This run uses the ASAP7 PDK with modified .lib files. The gates' delay, capacitance and power values were changed, so the results differ from those of the original ASAP7. The other PDK files (.lef, .gds, wire RC) are unchanged.

<file path="src/rtl/parity_frame_rx.sv">
// Serial start/7-data/parity frame receiver with a one-entry output buffer.
// Optional saturating parity-error counter enabled by PARITY_RX_ERR_CNT_EN.
module parity_frame_rx #(
   parameter bit ODD_PARITY = 1'b0,
   parameter int ERR_CNT_W  = 8
) (
   input  logic                 clk,
   input  logic                 reset,
   input  logic                 sdi,
   input  logic                 sdi_valid,
   output logic                 sdi_ready,
   output logic [6:0]           d_out,
   output logic                 perr,
   output logic                 out_valid,
   input  logic                 out_ready,
   output logic [ERR_CNT_W-1:0] err_count
);

   typedef enum logic [1:0] {
      IDLE = 2'd0,
      DATA = 2'd1,
      PAR  = 2'd2,
      HOLD = 2'd3
   } state_t;

   state_t     state_q;
   logic [2:0] cnt_q;
   logic [6:0] shift_q;
   logic       par_q;
   logic [6:0] hold_word_q;
   logic       hold_err_q;
   logic [6:0] d_out_q;
   logic       perr_q;
   logic       out_valid_q;
   logic       sdi_ready_q;

   logic accept_s;
   logic err_s;
   logic buf_free_s;

   // Bit acceptance, frame parity verdict and output-buffer availability
   always_comb begin
      accept_s   = sdi_valid & sdi_ready_q;
      err_s      = par_q ^ sdi ^ ODD_PARITY;
      buf_free_s = ~out_valid_q | out_ready;
   end

   // Receive FSM, shift register and output buffer
   always_ff @(posedge clk) begin
      if (reset) begin
         state_q     <= IDLE;
         cnt_q       <= 3'd0;
         shift_q     <= 7'd0;
         par_q       <= 1'b0;
         hold_word_q <= 7'd0;
         hold_err_q  <= 1'b0;
         d_out_q     <= 7'd0;
         perr_q      <= 1'b0;
         out_valid_q <= 1'b0;
         sdi_ready_q <= 1'b1;
      end else begin
         // A drain clears the buffer unless a load below refills it this cycle
         if (out_valid_q && out_ready) begin
            out_valid_q <= 1'b0;
         end
         case (state_q)
            IDLE: begin
               if (accept_s && !sdi) begin
                  state_q <= DATA;
                  cnt_q   <= 3'd0;
                  par_q   <= 1'b0;
               end
            end
            DATA: begin
               if (accept_s) begin
                  shift_q[cnt_q] <= sdi;
                  par_q          <= par_q ^ sdi;
                  cnt_q          <= cnt_q + 3'd1;
                  if (cnt_q == 3'd6) begin
                     state_q <= PAR;
                  end
               end
            end
            PAR: begin
               if (accept_s) begin
                  if (buf_free_s) begin
                     d_out_q     <= shift_q;
                     perr_q      <= err_s;
                     out_valid_q <= 1'b1;
                     state_q     <= IDLE;
                  end else begin
                     hold_word_q <= shift_q;
                     hold_err_q  <= err_s;
                     sdi_ready_q <= 1'b0;
                     state_q     <= HOLD;
                  end
               end
            end
            HOLD: begin
               if (out_ready) begin
                  d_out_q     <= hold_word_q;
                  perr_q      <= hold_err_q;
                  out_valid_q <= 1'b1;
                  sdi_ready_q <= 1'b1;
                  state_q     <= IDLE;
               end
            end
            default: begin
               state_q     <= IDLE;
               sdi_ready_q <= 1'b1;
            end
         endcase
      end
   end

   assign sdi_ready = sdi_ready_q;
   assign d_out     = d_out_q;
   assign perr      = perr_q;
   assign out_valid = out_valid_q;

`ifdef PARITY_RX_ERR_CNT_EN
   logic                 load_err_s;
   logic [ERR_CNT_W-1:0] err_cnt_q;

   // An erroneous frame is counted when it lands in d_out, directly or from HOLD
   always_comb begin
      case (state_q)
         PAR:     load_err_s = accept_s & buf_free_s & err_s;
         HOLD:    load_err_s = out_ready & hold_err_q;
         default: load_err_s = 1'b0;
      endcase
   end

   // Saturating parity-error counter
   always_ff @(posedge clk) begin
      if (reset) begin
         err_cnt_q <= '0;
      end else if (load_err_s && (err_cnt_q != {ERR_CNT_W{1'b1}})) begin
         err_cnt_q <= err_cnt_q + ERR_CNT_W'(1);
      end else begin
         err_cnt_q <= err_cnt_q;
      end
   end

   assign err_count = err_cnt_q;
`else
   assign err_count = '0;
`endif

endmodule

</file>
<file path="config.mk">
export PLATFORM = asap7
export DESIGN_NAME = parity_frame_rx
export DESIGN_NICKNAME = d
export VERILOG_FILES = /design/src/rtl/parity_frame_rx.sv
export SDC_FILE = /design/constraint.sdc
export NUM_CORES = 1
export LEC_CHECK = 0
export BUFFER_PORTS_ARGS = -buffer_cell BUFx2_ASAP7_75t_R
export CORE_UTILIZATION = 58
export CORNER = TC
export DETAILED_ROUTE_END_ITERATION = 10
export PLACE_DENSITY = 0.89
export SLEW_MARGIN = 10
export SYNTH_ARGS = -nofsm -noshare
export SYNTH_HDL_FRONTEND = slang
export SYNTH_SLANG_ARGS = --single-unit
export TC_NLDM_LIB_FILES = /design/modified/asap7sc7p5t_AO_RVT_TT_nldm_211120.lib /design/modified/asap7sc7p5t_INVBUF_RVT_TT_nldm_220122.lib /design/modified/asap7sc7p5t_OA_RVT_TT_nldm_211120.lib /design/modified/asap7sc7p5t_SIMPLE_RVT_TT_nldm_211120.lib /design/modified/asap7sc7p5t_SEQ_RVT_TT_nldm_220123.lib
</file>
<file path="constraint.sdc">
# times in ps, capacitances in fF
create_clock -name clk -period 390 [get_ports clk]
set_input_delay 117 -clock clk [delete_from_list [all_inputs] [get_ports clk]]
set_output_delay 117 -clock clk [all_outputs]
set_load 1 [all_outputs]
</file>
<file path="asap7_excerpts/config.mk">
# Some lines of asap7/config.mk
# The design's config.mk overrides what is set with ?=.
export DONT_USE_CELLS          = *x1p*_ASAP7* *xp*_ASAP7*
export DONT_USE_CELLS          += SDF* ICG*
export IO_PLACER_H             ?= M4
export IO_PLACER_V             ?= M5
export PLACE_DENSITY ?= 0.60
export MIN_ROUTING_LAYER       ?= M2
export MIN_CLK_ROUTING_LAYER   ?= M4
export MAX_ROUTING_LAYER       ?= M7
</file>
<file path="asap7_excerpts/tech.lef">
# Some lines of asap7/lef/asap7_tech_1x_201209.lef
LAYER M1
  TYPE ROUTING ;
  DIRECTION VERTICAL ;
  PITCH 0.036 ;
  WIDTH 0.018 ;
END M1
LAYER M2
  TYPE ROUTING ;
  DIRECTION HORIZONTAL ;
  WIDTH 0.018 ;
  PITCH 0.045 0.036 ;
END M2
LAYER M3
  TYPE ROUTING ;
  DIRECTION VERTICAL ;
  PITCH 0.036 ;
  WIDTH 0.018 ;
END M3
LAYER M4
  TYPE ROUTING ;
  DIRECTION HORIZONTAL ;
  PITCH 0.048 ;
  WIDTH 0.024 ;
END M4
LAYER M5
  TYPE ROUTING ;
  DIRECTION VERTICAL ;
  PITCH 0.048 ;
  WIDTH 0.024 ;
END M5
LAYER M6
  TYPE ROUTING ;
  DIRECTION HORIZONTAL ;
  PITCH 0.064 ;
  WIDTH 0.032 ;
END M6
LAYER M7
  TYPE ROUTING ;
  DIRECTION VERTICAL ;
  PITCH 0.064 ;
  WIDTH 0.032 ;
  TYPE ROUTING ;
  DIRECTION VERTICAL ;
END M7
# Some lines of asap7/lef/asap7sc7p5t_28_R_1x_220121a.lef
SITE asap7sc7p5t
  CLASS CORE ;
  SIZE 0.054 BY 0.270 ;
END asap7sc7p5t
</file>
<file path="asap7_excerpts/setRC.tcl">
# Some lines of asap7/setRC.tcl
# Resistance in kohm and capacitance in fF, per um of wire. Final timing uses extracted values instead.
set_layer_rc -layer M2 -resistance 4.62311E-02 -capacitance 1.84542E-01
set_layer_rc -layer M3 -resistance 3.63251E-02 -capacitance 1.53955E-01
set_layer_rc -layer M4 -resistance 2.03083E-02 -capacitance 1.89434E-01
set_layer_rc -layer M5 -resistance 1.93005E-02 -capacitance 1.71593E-01
set_layer_rc -layer M6 -resistance 1.18619E-02 -capacitance 1.76146E-01
set_layer_rc -layer M7 -resistance 1.25311E-02 -capacitance 1.47030E-01
set_wire_rc -signal -resistance 3.23151E-02 -capacitance 1.73323E-01
set_wire_rc -clock -resistance 5.13971E-02 -capacitance 1.44549E-01
</file>
<file path="asap7_excerpts/modified/cells.lib">
/* modified .lib (not the original values) */
/* An excerpt, not the whole library; the values are the modified ones that the flow read. It holds,
   for a selection of cell families, the type with the most total area after synthesis of the first
   run. Some cells of the worst setup path after synthesis of the first run are included. Some of
   that path's arcs have their delay table, with only the index points near the path's slews and
   loads. Where several tables fit an arc's edges, the slowest sets its delay; tables that set no
   delay on this path are left out. Further tables are examples, with their first few index points
   only. All files have the units and conditions of the first. Everything else is left out. */
/* /design/modified/asap7sc7p5t_AO_RVT_TT_nldm_211120.lib (modified) */
library (asap7sc7p5t_AO_RVT_TT_nldm_211120) {
  delay_model : table_lookup;
  capacitive_load_unit (1,ff);
  leakage_power_unit : "1pW";
  time_unit : "1ps";
  voltage_unit : "1V";
  input_threshold_pct_fall : 50;
  input_threshold_pct_rise : 50;
  nom_voltage : 0.7;
  output_threshold_pct_fall : 50;
  output_threshold_pct_rise : 50;
  slew_lower_threshold_pct_fall : 10;
  slew_lower_threshold_pct_rise : 10;
  slew_upper_threshold_pct_fall : 90;
  slew_upper_threshold_pct_rise : 90;
  lu_table_template (delay_template_7x7_x1) {
    variable_1 : input_net_transition;
    variable_2 : total_output_net_capacitance;
  }
  cell (AOI211x1_ASAP7_75t_R) {
    area : 0.17496;
    leakage_power () {
      value : 96.1597;
    }
    pin (Y) {
      direction : output;
      function : "(!A1 * !B * !C) + (!A2 * !B * !C)";
      timing () {
        related_pin : "A1";
        timing_sense : negative_unate;
        timing_type : combinational;
        cell_rise (delay_template_7x7_x1) {
          index_1 ("5, 10, 20");
          index_2 ("0.72, 1.44");
          values ( \
            "13.5508, 17.831", \
            "14.8799, 19.1716", \
            "17.0905, 21.4343" \
          );
        }
      }
    }
    pin (A1) {
      direction : input;
      capacitance : 0.640655;
    }
    pin (A2) {
      direction : input;
      capacitance : 0.705945;
    }
    pin (B) {
      direction : input;
      capacitance : 0.686924;
    }
    pin (C) {
      direction : input;
      capacitance : 0.752068;
    }
  }
}
/* /design/modified/asap7sc7p5t_INVBUF_RVT_TT_nldm_220122.lib (modified) */
library (asap7sc7p5t_INVBUF_RVT_TT_nldm_211120) {
  lu_table_template (delay_template_7x7_x1) {
    variable_1 : input_net_transition;
    variable_2 : total_output_net_capacitance;
  }
  power_lut_template (power_template_7x7_x1) {
    variable_1 : input_transition_time;
    variable_2 : total_output_net_capacitance;
  }
  cell (BUFx2_ASAP7_75t_R) {
    area : 0.0729;
    leakage_power () {
      value : 143.247;
    }
    pin (Y) {
      direction : output;
      function : "A";
      internal_power () {
        related_pin : "A";
        rise_power (power_template_7x7_x1) {
          index_1 ("5, 10, 20");
          index_2 ("1.44, 2.88");
          values ( \
            "0.286758, 0.300472", \
            "0.280744, 0.293319", \
            "0.268226, 0.276253" \
          );
        }
      }
    }
    pin (A) {
      direction : input;
      capacitance : 0.512908;
    }
  }
  cell (BUFx6f_ASAP7_75t_R) {
    area : 0.1458;
    pin (Y) {
      direction : output;
      function : "A";
      timing () {
        related_pin : "A";
        timing_sense : positive_unate;
        timing_type : combinational;
        cell_rise (delay_template_7x7_x1) {
          index_1 ("10, 20");
          index_2 ("2.88, 5.76");
          values ( \
            "18.3903, 21.0968", \
            "22.0926, 24.7881" \
          );
        }
        cell_fall (delay_template_7x7_x1) {
          index_1 ("10, 20");
          index_2 ("2.88, 5.76");
          values ( \
            "19.8081, 22.3285", \
            "23.8116, 26.2964" \
          );
        }
      }
    }
    pin (A) {
      direction : input;
      capacitance : 1.15476;
    }
  }
  cell (INVx1_ASAP7_75t_R) {
    area : 0.04374;
    leakage_power () {
      value : 61.9021;
    }
    pin (Y) {
      direction : output;
      function : "!A";
    }
    pin (A) {
      direction : input;
      capacitance : 0.533138;
    }
  }
  cell (INVx2_ASAP7_75t_R) {
    area : 0.05832;
    pin (Y) {
      direction : output;
      function : "!A";
      timing () {
        related_pin : "A";
        timing_sense : negative_unate;
        timing_type : combinational;
        cell_fall (delay_template_7x7_x1) {
          index_1 ("5, 10");
          index_2 ("1.44, 2.88");
          values ( \
            "7.32721, 10.3957", \
            "9.35645, 12.5944" \
          );
        }
      }
    }
    pin (A) {
      direction : input;
      capacitance : 1.02582;
    }
  }
}
/* /design/modified/asap7sc7p5t_OA_RVT_TT_nldm_211120.lib (modified) */
library (asap7sc7p5t_OA_RVT_TT_nldm_211120) {
  lu_table_template (delay_template_7x7_x1) {
    variable_1 : input_net_transition;
    variable_2 : total_output_net_capacitance;
  }
  power_lut_template (power_template_7x7_x1) {
    variable_1 : input_transition_time;
    variable_2 : total_output_net_capacitance;
  }
  cell (OA211x2_ASAP7_75t_R) {
    area : 0.11664;
    leakage_power () {
      value : 234.5;
    }
    pin (Y) {
      direction : output;
      function : "(A1 * B * C) + (A2 * B * C)";
      timing () {
        related_pin : "B";
        timing_sense : positive_unate;
        timing_type : combinational;
        when : "(A1 * !A2 * C)";
        cell_rise (delay_template_7x7_x1) {
          index_1 ("20, 40, 80");
          index_2 ("1.44, 2.88, 5.76");
          values ( \
            "36.9672, 41.9766, 50.3445", \
            "42.683, 47.6001, 56.0156", \
            "50.7309, 55.8973, 64.4335" \
          );
        }
      }
      internal_power () {
        related_pin : "C";
        when : "(!A1 * A2 * B)";
        rise_power (power_template_7x7_x1) {
          index_1 ("5, 10");
          index_2 ("1.44, 2.88");
          values ( \
            "0.282799, 0.292088", \
            "0.279837, 0.289335" \
          );
        }
      }
    }
    pin (A1) {
      direction : input;
      capacitance : 0.405116;
    }
    pin (A2) {
      direction : input;
      capacitance : 0.429034;
    }
    pin (B) {
      direction : input;
      capacitance : 0.326864;
    }
    pin (C) {
      direction : input;
      capacitance : 0.335697;
    }
  }
}
/* /design/modified/asap7sc7p5t_SIMPLE_RVT_TT_nldm_211120.lib (modified) */
library (asap7sc7p5t_SIMPLE_RVT_TT_nldm_211120) {
  lu_table_template (delay_template_7x7_x1) {
    variable_1 : input_net_transition;
    variable_2 : total_output_net_capacitance;
  }
  cell (AND2x2_ASAP7_75t_R) {
    area : 0.08748;
    leakage_power () {
      value : 256.134;
    }
    pin (Y) {
      direction : output;
      function : "(A * B)";
      timing () {
        related_pin : "A";
        timing_sense : positive_unate;
        timing_type : combinational;
        cell_rise (delay_template_7x7_x1) {
          index_1 ("5, 10, 20");
          index_2 ("1.44, 2.88");
          values ( \
            "23.7421, 28.1202", \
            "25.2221, 29.5869", \
            "28.0427, 32.4" \
          );
        }
      }
    }
    pin (A) {
      direction : input;
      capacitance : 0.357661;
    }
    pin (B) {
      direction : input;
      capacitance : 0.389478;
    }
  }
  cell (NAND2x1_ASAP7_75t_R) {
    area : 0.08748;
    leakage_power () {
      value : 117.694;
    }
    pin (Y) {
      direction : output;
      function : "(!A) + (!B)";
      timing () {
        related_pin : "B";
        timing_sense : negative_unate;
        timing_type : combinational;
        cell_rise (delay_template_7x7_x1) {
          index_1 ("20, 40");
          index_2 ("0.72, 1.44");
          values ( \
            "16.5024, 20.8071", \
            "22.0421, 27.9153" \
          );
        }
      }
    }
    pin (A) {
      direction : input;
      capacitance : 0.831754;
    }
    pin (B) {
      direction : input;
      capacitance : 0.831878;
    }
  }
  cell (NOR2x1_ASAP7_75t_R) {
    area : 0.08748;
    leakage_power () {
      value : 122.274;
    }
    pin (Y) {
      direction : output;
      function : "(!A * !B)";
      timing () {
        related_pin : "A";
        timing_sense : negative_unate;
        timing_type : combinational;
        cell_rise (delay_template_7x7_x1) {
          index_1 ("5, 10");
          index_2 ("0.72, 1.44, 2.88");
          values ( \
            "10.1608, 13.2324, 19.2834", \
            "11.8069, 14.9027, 20.9853" \
          );
        }
      }
    }
    pin (A) {
      direction : input;
      capacitance : 0.941278;
    }
    pin (B) {
      direction : input;
      capacitance : 0.956149;
    }
  }
  cell (OR3x1_ASAP7_75t_R) {
    area : 0.08748;
    leakage_power () {
      value : 77.0535;
    }
    pin (Y) {
      direction : output;
      function : "(A) + (B) + (C)";
    }
    pin (A) {
      direction : input;
      capacitance : 0.502783;
    }
    pin (B) {
      direction : input;
      capacitance : 0.470103;
    }
    pin (C) {
      direction : input;
      capacitance : 0.470346;
    }
  }
  cell (OR4x1_ASAP7_75t_R) {
    area : 0.10206;
    pin (Y) {
      direction : output;
      function : "(A) + (B) + (C) + (D)";
      timing () {
        related_pin : "D";
        timing_sense : positive_unate;
        timing_type : combinational;
        cell_fall (delay_template_7x7_x1) {
          index_1 ("5, 10, 20");
          index_2 ("0.72, 1.44, 2.88");
          values ( \
            "39.6079, 44.0044, 51.1312", \
            "40.6994, 45.0822, 52.208", \
            "42.7129, 47.1183, 54.2433" \
          );
        }
      }
    }
    pin (A) {
      direction : input;
      capacitance : 0.506749;
    }
    pin (B) {
      direction : input;
      capacitance : 0.469077;
    }
    pin (C) {
      direction : input;
      capacitance : 0.46561;
    }
    pin (D) {
      direction : input;
      capacitance : 0.482147;
    }
  }
  cell (TIELOx1_ASAP7_75t_R) {
    area : 0.04374;
    leakage_power () {
      value : 2.6655;
    }
    pin (L) {
      direction : output;
      function : "0";
    }
  }
  cell (XOR2x2_ASAP7_75t_R) {
    area : 0.16038;
    leakage_power () {
      value : 220.151;
    }
    pin (Y) {
      direction : output;
      function : "(A * !B) + (!A * B)";
      timing () {
        related_pin : "A";
        timing_sense : positive_unate;
        timing_type : combinational;
        when : "!B";
        cell_rise (delay_template_7x7_x1) {
          index_1 ("5, 10");
          index_2 ("1.44, 2.88, 5.76");
          values ( \
            "33.1482, 38.7699, 48.4047", \
            "34.884, 40.502, 50.1366" \
          );
        }
      }
    }
    pin (A) {
      direction : input;
      capacitance : 0.764295;
    }
    pin (B) {
      direction : input;
      capacitance : 0.806786;
    }
  }
}
/* /design/modified/asap7sc7p5t_SEQ_RVT_TT_nldm_220123.lib (modified) */
library (asap7sc7p5t_SEQ_RVT_TT_nldm_220123) {
  lu_table_template (delay_template_7x7) {
    variable_1 : input_net_transition;
    variable_2 : total_output_net_capacitance;
  }
  power_lut_template (passive_power_template_7x1) {
    variable_1 : input_transition_time;
  }
  cell (DFFHQNx1_ASAP7_75t_R) {
    area : 0.2916;
    leakage_power () {
      value : 232.034;
    }
    pin (QN) {
      direction : output;
      function : "IQN";
      timing () {
        related_pin : "CLK";
        timing_sense : non_unate;
        timing_type : rising_edge;
        cell_rise (delay_template_7x7) {
          index_1 ("5, 10");
          index_2 ("0.72, 1.44, 2.88");
          values ( \
            "67.0464, 74.0147, 85.3637", \
            "69.5142, 76.4903, 87.8418" \
          );
        }
      }
    }
    pin (CLK) {
      direction : input;
      capacitance : 0.427262;
      internal_power () {
        when : "(!D * !QN)";
        fall_power (passive_power_template_7x1) {
          index_1 ("5, 10");
          values ( \
            "0.992738, 0.986801" \
          );
        }
      }
    }
    pin (D) {
      direction : input;
      capacitance : 0.50294;
    }
    ff (IQN,IQNN) {
      clocked_on : "CLK";
      next_state : "!D";
    }
  }
}
</file>
# results with the modified .lib
**Word level (Yosys, flattened, before mapping)**

Index checks and enable logic that the tools add are counted.

- Flip-flop bits (word level): 31
- Bits in latches: 0
- Memory bits (writable): 0
- ROM bits: 0
- Input bits: 5
- Memories kept: 0

- Add/sub/neg operators: 1
- Multiply operators: 0
- Div/mod/pow operators: 0
- Order comparisons: 2
- Equality and inequality tests: 11
- Shift-type cells: 0
- Muxes and demuxes: 33
- Bitwise logic cells: 5
- Reduce and logical (&&, ||, !) cells: 13

Operators with widths:

| cell | number |
|---|---|
| 7-bit 2-to-1 mux | 3 |
| 2-bit != test (second input constant) | 7 |
| 7-bit case mux with 2 select lines | 1 |
| 1-bit 2-to-1 mux | 13 |
| 2-bit 2-to-1 mux | 6 |
| 1-bit case mux with 2 select lines | 4 |
| 2-bit case mux with 4 select lines | 1 |
| 4-bit AND reduction | 2 |
| 7-bit bitwise mux | 1 |
| 3-bit 2-to-1 mux | 2 |
| 3-bit case mux with 2 select lines | 1 |
| 3-bit AND reduction | 2 |
| 5-bit AND reduction | 1 |
| 2-bit == test (second input constant) | 2 |
| 3-bit by 4-bit < comparator with 1-bit output (second input constant) | 1 |
| 2-bit nonzero test | 2 |
| 3-bit by 1-bit adder with 3-bit output (second input constant) | 1 |
| 1-bit demux with 3-bit select | 1 |
| 3-bit == test (second input constant) | 1 |
| 3-bit by 1-bit >= comparator with 1-bit output (second input constant) | 1 |
| 1-bit logical AND | 3 |
| 2-bit by 1-bit == test with 1-bit output (second input constant) | 1 |
| 2-bit zero test | 1 |
| 1-bit inverter | 2 |
| 5 further kinds | 5 |

**Logic depth before layout (Yosys ltp)**

Gate-level depths: netlist of the first run.

- Depth in word-level cells: 5
- Depth in mapped cells: 7

**Worst setup path before layout of the first run**

Ideal clock, no wire load.

- Kind: input to register
- From: in sdi_valid
- To: reg shift_q[3]
- Setup time: 18.6 ps
- Arrival time: 309.6 ps
- Required time: 371.4 ps
- Slack: 61.7 ps
- Stages on the path: 7
- Path buffers: 2
- Cell sequence: INVx2 -> OR4x1 -> BUFx6f -> OR4x1 -> NAND2x1 -> OA211x2 -> BUFx6f

- Cells in the longest elaborated chain, start to end: 2

RTL lines:

| item | line | RTL |
|---|---|---|
| start: declaration | 10 | `input logic sdi_valid,` |
| 1-bit bitwise AND | 43 | `accept_s = sdi_valid & sdi_ready_q;` |
| 2-bit AND reduction (no source line) | n/a |  |
| end signal: indexed assignment | 76 | `shift_q[cnt_q] <= sdi;` |
| end: declaration | 28 | `logic [6:0] shift_q;` |

Every way passes these cells.
A chain may end at the register's enable or synchronous reset.

**Worst setup path after layout of the first run**

- From: reg sdi_ready_q (netlist: sdi_ready)
- To: out sdi_ready

RTL lines:

| item | line | RTL |
|---|---|---|
| start: declaration | 35 | `logic sdi_ready_q;` |
| start signal: assignment | 60 | `sdi_ready_q <= 1'b1;` |
| start signal: assignment | 94 | `sdi_ready_q <= 1'b0;` |
| start signal: assignment | 104 | `sdi_ready_q <= 1'b1;` |
| end: declaration | 11 | `output logic sdi_ready,` |

No word-level cell between the ends.

**Cells and area after synthesis of the first run, for the excerpt's cell types**

Cells by type:

| library cell | number | area of all instances (µm²) |
|---|---|---|
| DFFHQNx1 | 31 | 9.040 |
| OA211x2 | 24 | 2.799 |
| BUFx2 | 26 | 1.895 |
| AOI211x1 | 10 | 1.750 |
| NAND2x1 | 17 | 1.487 |
| OR3x1 | 14 | 1.225 |
| INVx1 | 23 | 1.006 |
| AND2x2 | 8 | 0.700 |
| NOR2x1 | 7 | 0.612 |
| OR4x1 | 6 | 0.612 |
| BUFx6f | 2 | 0.292 |
| XOR2x2 | 1 | 0.160 |
| INVx2 | 2 | 0.117 |
| TIELOx1 | 1 | 0.044 |
| other types (12) | 30 | 3.018 |
| all cells | 202 | 24.757 |

**Slew, load and delay along the worst setup path after synthesis of the first run**

Ideal clock, no wire load.

- Kind: input to register
- Input arrival: 117.0 ps

Arcs:

| library cell | timing arc | edges | input slew (ps) | load (fF) | arc delay (ps) |
|---|---|---|---|---|---|
| INVx2 | A -> Y | rise -> fall | 0.0 | 1.42 | 5.3 |
| OR4x1 | D -> Y | fall -> fall | 6.5 | 1.15 | 42.6 |
| BUFx6f | A -> Y | fall -> fall | 18.9 | 5.09 | 25.3 |
| OR4x1 | D -> Y | fall -> fall | 11.9 | 2.13 | 48.9 |
| NAND2x1 | B -> Y | fall -> rise | 26.6 | 0.33 | 15.7 |
| OA211x2 | B -> Y | rise -> rise | 22.0 | 1.15 | 36.6 |
| BUFx6f | A -> Y | rise -> rise | 16.1 | 0.50 | 18.4 |

- Arrival time: 309.7 ps
- Required time: 371.4 ps
- Slack: 61.7 ps

# results with the modified .lib
==> reports/summary.txt, run 1 <==
final setup violation count -> 0
depth of the CTS H-tree -> 2
CP Capture Type -> output pin
Yosys top cell area share -> 0.3651
Syn Area/Cell -> 0.1226 um^2
Via density -> 6.494
maximum vdd ir drop -> 3521 uV
Internal Power -> 0.2391 mW
Post-DRT Antenna Nets -> 0
first-pass GRT wire length -> 635 um
Top Usage Layer GRT -> M2
asr flop ratio synth -> 0
Clock power frac -> 0.288
vias in the first global route -> 1475
Die Wd -> 8.533 um
initial DRC count -> 52
YS warnings -> 1
post-cts repair resize count -> 0
1st-pass router iterations -> 4
worst rel slew slack -> 0.6331
nets -> 204
GRT M3 Usage -> 0.1323
Switching Fraction -> 0.1612
CTS tree -> built
Pleak -> 26.75 nW
Setup Buffers After CTS -> 0
WP data required -> 273 ps
# diodes -> 0
P_sw -> 0.04596 mW
status -> complete, no violations
Top Ports -> 23
combinational share of power -> 0.109
Setup CP Type -> flop to output pin
largest cells by area after synthesis -> DFFHQNx1, OA211x2, BUFx2
nature of the critical path startpoint -> flop
final core occ -> 0.6391
root buf cell -> BUFx2
Yosys top cell by area -> DFFHQNx1
clk slew on worst S/H paths -> 30 ps
placed cell area -> 24.98 um^2
pre-CTS setup slack -> 32.06 ps
area grow syn2layout -> 3.886%
Post-Syn Area -> 24.76 um^2
share of layout cells above drive strength 1 -> 0.3417
post-synthesis register bit count -> 31
FP Rows -> 23
post-layout instance area -> 25.72 um^2
Final Hold Fails -> 0
GR Layer Usage M4 -> 0.02955
post-route clock period utilization -> 0.8351
Tmin final -> 325.7 ps
overall die area -> 72.81 um^2
Initial Utilization -> 0.6152
GRT Overall Usage -> 0.06999
RSZ-0062 raised after global routing -> no
Fin Clk Skew -> 3.525 ps
Worst-Skew Late Latency -> 55 ps
largest net degree at the start of global routing -> 20
max-cap violations -> 0
hold_buf cts -> 0
non-filler cells, final -> 245
total core area -> 40.24 um^2
drt wl/cell -> 1.510 um
drt drc -> 0
post-route setup TNS -> 0 ps
Vias -> 1591
Yosys cell types -> 26
sequential-to-total area share from yosys stat -> 0.3651
hpwl dp -> 270.9 um
f_max -> 3070 MHz
Setup WS post-layout -> 64.31 ps
minimum hold slack -> 74.38 ps
Die Ht -> 8.533 um
DRT Wirelength -> 370 um
Worst Hold Class -> flop to flop
Slew Limit Fails -> 0
crit path max fanout -> 5
Clock Path Buffers -> 2
Placed Cells -> 238
M2 Track Usage GR -> 0.1576
Primary FF master, synth -> DFFHQNx1
filler cell count -> 212
cts bufs inserted -> 5
total power -> 0.2851 mW
sequential share of power -> 0.603
CP Data Arrival Time -> 209 ps
# clock sinks -> 31
port buffer count -> 14
Pwr Density -> 11080 mW/mm^2
remaining global-route overflow -> 0
worst-margin pin slew -> 117.4 ps
gpl congestion -> 0.4771
Syn Inst Count -> 202
==> synth_stat cells (all sizes together), types with 2 or more instances <==
cell type / instances
OA21: 4
OR2: 3
AND2: 8
OA211: 24
NOR2: 7
OR3: 14
AOI21: 3
AOI211: 10
AND3: 2
INV: 26
BUF: 34
OR4: 6
DFFHQN: 31
NAND2: 18
AO21: 6
==> registers in the layout (all words and copies together) (netlist names) <==
| signal | count |
|---|---|
| sdi_ready | 1 |
| out_valid | 1 |
| shift_q | 7 |
| hold_word_q | 7 |
| d_out | 7 |
| state_q | 2 |
| par_q | 1 |
| cnt_q | 3 |
| hold_err_q | 1 |
| perr | 1 |
==> placed cells by master (no fill, tap or decap), types with 2 or more instances in the layout <==
| cell | count |
|---|---|
| OR2x2 | 3 |
| OA211x2 | 24 |
| AND3x1 | 2 |
| TIELOx1 | 8 |
| NAND2x1 | 17 |
| INVx1 | 23 |
| INVx2 | 2 |
| AO21x1 | 6 |
| AND2x2 | 8 |
| AOI21x1 | 3 |
| AOI211x1 | 10 |
| OA21x2 | 4 |
| OR3x1 | 14 |
| OR4x1 | 6 |
| BUFx3 | 3 |
| BUFx2 | 19 |
| DFFHQNx1 | 31 |
| NOR2x1 | 7 |
==> cells by family (layout without fill, tap and decap cells) <==
logic type,count (synthesis),after routing,share of synthesized area
other cells,1,8,0.001767
compound gates,50,50,0.2515
xor+xnor,1,1,0.006478
simple gates,59,59,0.2173
flops,31,31,0.3651
buf+inv,60,50,0.1578
==> critical path: stages (launching register included) <==
cell and delay, ps:
DFFHQNx1 97, INVx2 29, BUFx2 28
==> final cells by class <==
type,count,area (um^2),share of cell area
Tie cell,8,0.3499,0.01361
Inverter,26,1.196,0.04649
Multi-Input combinational cell,110,11.77,0.4575
Sequential cell,31,9.040,0.3515
Tap cell,46,1.341,0.05215
Timing Repair Buffer,17,1.283,0.04989
Clock buffer,7,0.7436,0.02891
==> power groups by stage <==
stage | logic (mW) | clock network, mW | registers [mW]
2_1_floorplan | 0.0313 | 0 | 0.179
3_3_place_gp | 0.0305 | 0 | 0.179
5_1_grt | 0.0327 | 0.0852 | 0.172
6_report | 0.0310 | 0.0822 | 0.172
3_5_place_dp | 0.0307 | 0 | 0.179
4_1_cts | 0.0309 | 0.0823 | 0.172
==> path summary, 6_finish.rpt <==
| check | start | endpoint | slack [ps] | cells after the start |
|---|---|---|---|---|
| worst max-delay path | sdi_ready$_SDFFE_PP1P_ | sdi_ready | 64 | 2 |
| worst max register to register | state_q[0]$_SDFFE_PP0P_ | hold_word_q[2]$_SDFFE_PP0P_ | 74 | 5 |
| worst min register to register | d_out[4]$_SDFFE_PP0P_ | d_out[4]$_SDFFE_PP0P_ | 74 | 1 |
| worst min-delay path | d_out[4]$_SDFFE_PP0P_ | d_out[4]$_SDFFE_PP0P_ | 74 | 1 |
==> per-layer routing <==
metal,vias to the layer above,routed length [um]
M5,0,12
M6,0,0
M2,823,143
M3,105,173
M7,-,0
M1,647,-
M4,16,40
No activity file was read; power rests on OpenSTA's default activity.
==> run 2, diff against run 1 <==
clock period = 320 ps   (was 390 ps; I/O delays follow)
# results with the modified .lib
==> run 2 against run 1 <==
- final area grew 0.85%
- clock-buffer cell count shrank 1
- clock skew grew 1.5 ps
- critical path depth grew 3
- sequential share of layout area shrank 0.30 points
- die area is the same
- critical endpoint is now d_out[3]$_SDFFE_PP0P_
- power grew 10%
- combinational power grew 33%
- non-clock buffer count grew 6
- largest power group unchanged
- flip-flop and latch count is the same
- global-route usage grew 0.051 points
- critical path type is now flop to flop
- cell count grew 2.0%
- highest routed layer unchanged
==> reports/summary.txt, run 2 (synthesis results as in run 1) <==
1st-pass router iterations -> 4 (unchanged)
port buffer count -> 14 (unchanged)
Top Ports -> 23 (unchanged)
Setup WS post-layout -> 19.79 ps (-44.52 ps)
Worst Hold Class -> input port to flop
CTS tree -> built
Setup CP Type -> flop to flop
total core area -> 40.24 um^2 (unchanged)
area grow syn2layout -> 4.770%
Die Wd -> 8.533 um (unchanged)
DR WL M3 -> 178 um (+2.9%)
cts bufs inserted -> 5 (unchanged)
worst-margin pin slew -> 75.82 ps (-41.60 ps)
hpwl dp -> 290.3 um (+7.2%)
WP data required -> 355 ps (+82 ps)
Slew Limit Fails -> 0 (unchanged)
first-pass GRT wire length -> 636 um (+0.16%)
Final Hold Fails -> 0 (unchanged)
final setup violation count -> 0 (unchanged)
pre-CTS setup slack -> 1.415 ps (-30.64 ps)
largest net degree at the start of global routing -> 17 (-15%)
overall die area -> 72.81 um^2 (unchanged)
depth of the CTS H-tree -> 2 (unchanged)
Via density -> 6.420 (-1.1%)
reg2reg start -> state_q[0]$_SDFFE_PP0P_
Pleak -> 27.17 nW (+1.6%)
GRT Overall Usage -> 0.07050 (+0.0005068)
most common cell after layout, fill and taps aside -> DFFHQNx1
depth of the worst hold-timing path -> 2 (+1)
CP Data Arrival Time -> 335 ps (+126 ps)
drt wl/cell -> 1.512 um (+0.12%)
nature of the critical path startpoint -> flop
post-route setup TNS -> 0 ps (unchanged)
post-cts repair resize count -> 0 (unchanged)
vias in the first global route -> 1512 (+2.5%)
# diodes -> 0 (unchanged)
most frequent cells in the layout -> DFFHQNx1, OA211x2, INVx1
Worst R2R Path Depth -> 5 (unchanged)
f_max -> 3331 MHz
FP Rows -> 23 (unchanged)
CP Capture Type -> flop
remaining global-route overflow -> 0 (unchanged)
status -> complete, no violations
Tmin final -> 300.2 ps
crit path max fanout -> 14 (+9)
root buf cell -> BUFx2
clk slew on worst S/H paths -> 29 ps (about the same)
initial DRC count -> 21 (-60%)
maximum vdd ir drop -> 3453 uV (-1.9%)
Clock Path Buffers -> 2 (unchanged)
post-route clock period utilization -> 0.9382
minimum hold slack -> 64.49 ps (-9.885 ps)
# clock sinks -> 31 (unchanged)
gpl congestion -> 0.4707 (-1.3%)
Pwr Density -> 12090 mW/mm^2 (+9.1%)
Routed M2 length -> 150 um (+4.9%)
DR WL M4 -> 37 um (-7.5%)
Vias -> 1605 (+0.88%)
Fin Clk Skew -> 5.008 ps (+1.483 ps)
worst rel slew slack -> 0.7631 (+0.1300)
share of layout cells above drive strength 1 -> 0.3578 (+0.01613)
Die Ht -> 8.533 um (unchanged)
DRT Wirelength -> 378 um (+2.2%)
max-cap violations -> 0 (unchanged)
Setup Buffers After CTS -> 0 (unchanged)
hold wc startpoint -> out_ready
Worst Setup SP -> state_q[0]$_SDFFE_PP0P_
Initial Utilization -> 0.6152 (unchanged)
Post-DRT Antenna Nets -> 0 (unchanged)
Worst-Skew Late Latency -> 55 ps (about the same)
RSZ-0062 raised after global routing -> no
nets -> 210 (+2.9%)
hold_buf cts -> 0 (unchanged)
drt drc -> 0 (unchanged)
-- run 2: cell types whose count changed in the layout (fill, tap and decap cells not counted), sizes merged --
cell / previous run / this run
BUF: 24 / 29
-- run 2: path summary, 6_finish.rpt --
| kind | end | slack [ps] |
|---|---|---|
| setup / recovery | d_out[3]$_SDFFE_PP0P_ | 20 |
| hold / removal | sdi_ready$_SDFFE_PP1P_ | 64 |
| setup reg to reg | d_out[3]$_SDFFE_PP0P_ | 20 |
| hold reg to reg | d_out[6]$_SDFFE_PP0P_ | 74 |
-- run 2: through the flow --
| stage | power (mW) | utilization | instances | instance area [um^2] |
|---|---|---|---|---|
| finish | 0.3137 | 0.6446 | 250 | 25.94 |
| global route | 0.3194 | 0.6446 | 250 | 25.94 |
| detailed placement | 0.2591 | 0.6337 | 244 | 25.50 |
| floorplan | 0.2558 | - | 209 | 25.06 |
| global placement | 0.2587 | 0.6337 | 244 | 25.50 |
| CTS | 0.3140 | 0.6446 | 250 | 25.94 |
-- run 2: worst max-delay path: stages, from the launching register on --
cell	delay, ps
DFFHQNx1	104
BUFx3	51
AOI21x1	18
AOI211x1	25
OA211x2	66
AOI211x1	16
-- run 2: area by class of cell --
cell class	count	area (um^2)
fillers	224	14.30
multi-input cells	110	11.77
flip-flops and latches	31	9.040
repair buffers	23	1.808
well taps	46	1.341
inverters	26	1.196
clock buffers	6	0.4374
tie cells	8	0.3499
-- run 2: routing by layer --
layer,track usage,share of wire,vias up
M7,0,0,-
M6,0,0,0
M5,0.02418,0.032,0
M4,0.02955,0.098,18
M3,0.1355,0.47,88
M2,0.1559,0.40,841
M1,-,-,658
-- run 2: report_power, final --
| part | switching (mW) | total [mW] | leakage, nW | internal (mW) |
|---|---|---|---|---|
| combinational | 0.0184 | 0.0413 | 19.9 | 0.0229 |
| clock | 0.0318 | 0.0630 | 0.430 | 0.0313 |
| sequential | 0.00290 | 0.209 | 6.86 | 0.206 |
| total | 0.0531 | 0.314 | 27.2 | 0.261 |
==> run 3, diff against run 2 <==
CORE_ASPECT_RATIO = 0.5   (was not set)
# results with the modified .lib
==> run 3 against run 2 <==
- final area hardly changed
- combinational power is 4% higher
- core utilization is 0.91 points higher
- setup slack worse by 5.2 ps
- cell count is 4.8% lower
- first-iteration DRC count is 48% higher
- flip-flop and latch count stayed put
- hold slack worse by 3.9 ps
==> reports/summary.txt, run 3 (synthesis results as in run 1) <==
status -> complete, no violations
Clock Path Buffers -> 2 (unchanged)
Tmin final -> 305.4 ps (+5.173 ps)
post-layout instance area -> 25.92 um^2 (about the same)
gpl congestion -> 0.5321 (+13%)
nets -> 211 (+0.48%)
drt drc -> 0 (unchanged)
Worst R2R Path Depth -> 5 (unchanged)
post-cts repair resize count -> 0 (unchanged)
final setup violation count -> 0 (unchanged)
worst rel slew slack -> 0.7044 (-0.05869)
cts bufs inserted -> 5 (unchanged)
vias in the first global route -> 1558 (+3.0%)
clk slew on worst S/H paths -> 29 ps (about the same)
drt wl/cell -> 1.672 um (+11%)
maximum vdd ir drop -> 3520 uV (+1.9%)
hpwl dp -> 300.1 um (+3.4%)
Slew Limit Fails -> 0 (unchanged)
most common cell after layout, fill and taps aside -> DFFHQNx1
Final Hold Fails -> 0 (unchanged)
CTS tree -> built
GRT Overall Usage -> 0.07336 (+0.002864)
share of layout cells above drive strength 1 -> 0.3641 (+0.006235)
Vias -> 1597 (-0.50%)
Fin Clk Skew -> 4.789 ps (-0.2191 ps)
# diodes -> 0 (unchanged)
WP data required -> 224 ps (-131 ps)
largest net degree at the start of global routing -> 16 (-1)
CP Data Arrival Time -> 209 ps (-126 ps)
remaining global-route overflow -> 0 (unchanged)
Worst path max stage delay -> 96 ps (-9 ps)
root buf cell -> BUFx2
post-route clock period utilization -> 0.9543 (+0.01617)
Placed Cells -> 231 (-5.3%)
first-pass GRT wire length -> 678 um (+6.6%)
# clock sinks -> 31 (unchanged)
Routed M2 length -> 159 um (+6.0%)
Pleak -> 27.84 nW (+2.4%)
Setup Buffers After CTS -> 0 (unchanged)
hold_buf cts -> 0 (unchanged)
Top Ports -> 23 (unchanged)
Critical-path top delay cell -> DFFHQNx1
DRT Wirelength -> 398 um (+5.3%)
port buffer count -> 14 (unchanged)
Worst Hold Class -> input port to flop
Via density -> 6.710 (+4.5%)
crit path cell chain -> INVx2 -> BUFx2
1st-pass router iterations -> 4 (unchanged)
area grow syn2layout -> 4.711% (about the same)
Die Ht -> 6.620 um (-22%)
FP Rows -> 16 (-30%)
DR WL M4 -> 58 um (+57%)
depth of the CTS H-tree -> 2 (unchanged)
crit path max fanout -> 5 (-9)
worst-margin pin slew -> 94.60 ps (+18.78 ps)
Post-DRT Antenna Nets -> 0 (unchanged)
non-filler cells, final -> 238 (-4.8%)
Die Wd -> 11.24 um (+32%)
Worst-Skew Late Latency -> 58 ps (+3 ps)
Top Layer Used -> M5
f_max -> 3275 MHz (-1.7%)
Initial Utilization -> 0.6243 (+0.009044)
CP Capture Type -> output pin
depth of the worst hold-timing path -> 2 (unchanged)
total core area -> 39.66 um^2 (-1.4%)
placed cell area -> 25.18 um^2 (-1.3%)
Setup CP Type -> flop to output pin
overall die area -> 74.40 um^2 (+2.2%)
Setup WS post-layout -> 14.62 ps (-5.173 ps)
max-cap violations -> 0 (unchanged)
nature of the critical path startpoint -> flop
Pwr Density -> 13610 mW/mm^2 (+12%)
pre-CTS setup slack -> -3.616 ps (-5.031 ps)
most frequent cells in the layout -> DFFHQNx1, OA211x2, INVx1
initial DRC count -> 31 (+48%)
RSZ-0062 raised after global routing -> no
DR WL M3 -> 171 um (-3.9%)
[run 3: changes by cell type in the layout (fill, tap and decap cells not counted)]
cell / previous run / this run
BUFx2: 20 / 19
BUFx3: 9 / 10
BUFx10: 0 / 1
BUFx8: 0 / 1
[run 3: layout make-up]
cell class | count | area, um^2
fillers | 232 | 13.73
repair buffers | 24 | 1.895
tie cells | 8 | 0.3499
inverters | 26 | 1.196
flip-flops and latches | 31 | 9.040
well taps | 32 | 0.9331
clock buffers | 7 | 0.7436
multi-input cells | 110 | 11.77
[run 3: where the power goes]
| group | switching [mW] | internal (mW) |
|---|---|---|
| combinational | 0.0187 | 0.0241 |
| clock | 0.0364 | 0.0646 |
| sequential | 0.00253 | 0.206 |
| total | 0.0576 | 0.295 |
[run 3: final timing paths]
kind / start / end / slack [ps]
worst max-delay path: sdi_ready$_SDFFE_PP1P_ / sdi_ready / 15
worst min-delay path: out_ready / sdi_ready$_SDFFE_PP1P_ / 61
worst max register to register: state_q[0]$_SDFFE_PP0P_ / hold_word_q[3]$_SDFFE_PP0P_ / 17
worst min register to register: d_out[4]$_SDFFE_PP0P_ / d_out[4]$_SDFFE_PP0P_ / 74
[run 3: stage by stage]
step           total power [mW]  setup TNS, ps    util  hold slack [ps]
6_report                 0.3527              0  0.6537            60.59
5_1_grt                  0.3591              0  0.6537            57.87
4_1_cts                  0.3525              0  0.6537            59.46
3_5_place_dp             0.2605         -13.60  0.6349            75.00
3_3_place_gp             0.2598              0  0.6349            75.15
2_1_floorplan            0.2558              0       -            71.60
[run 3: routing by layer]
layer | vias to the layer above | global-route usage
M2 | 840 | 0.1590
M7 | - | 0
M1 | 661 | -
M4 | 8 | 0.04324
M3 | 88 | 0.1348
M5 | 0 | 0.02278
M6 | 0 | 0
[run 3: worst max-delay path, delay by kind of cell, from the launching register on]
kind / cells / cell delay (ps)
flip-flops: 1 / 96
buffers and inverters: 2 / 57
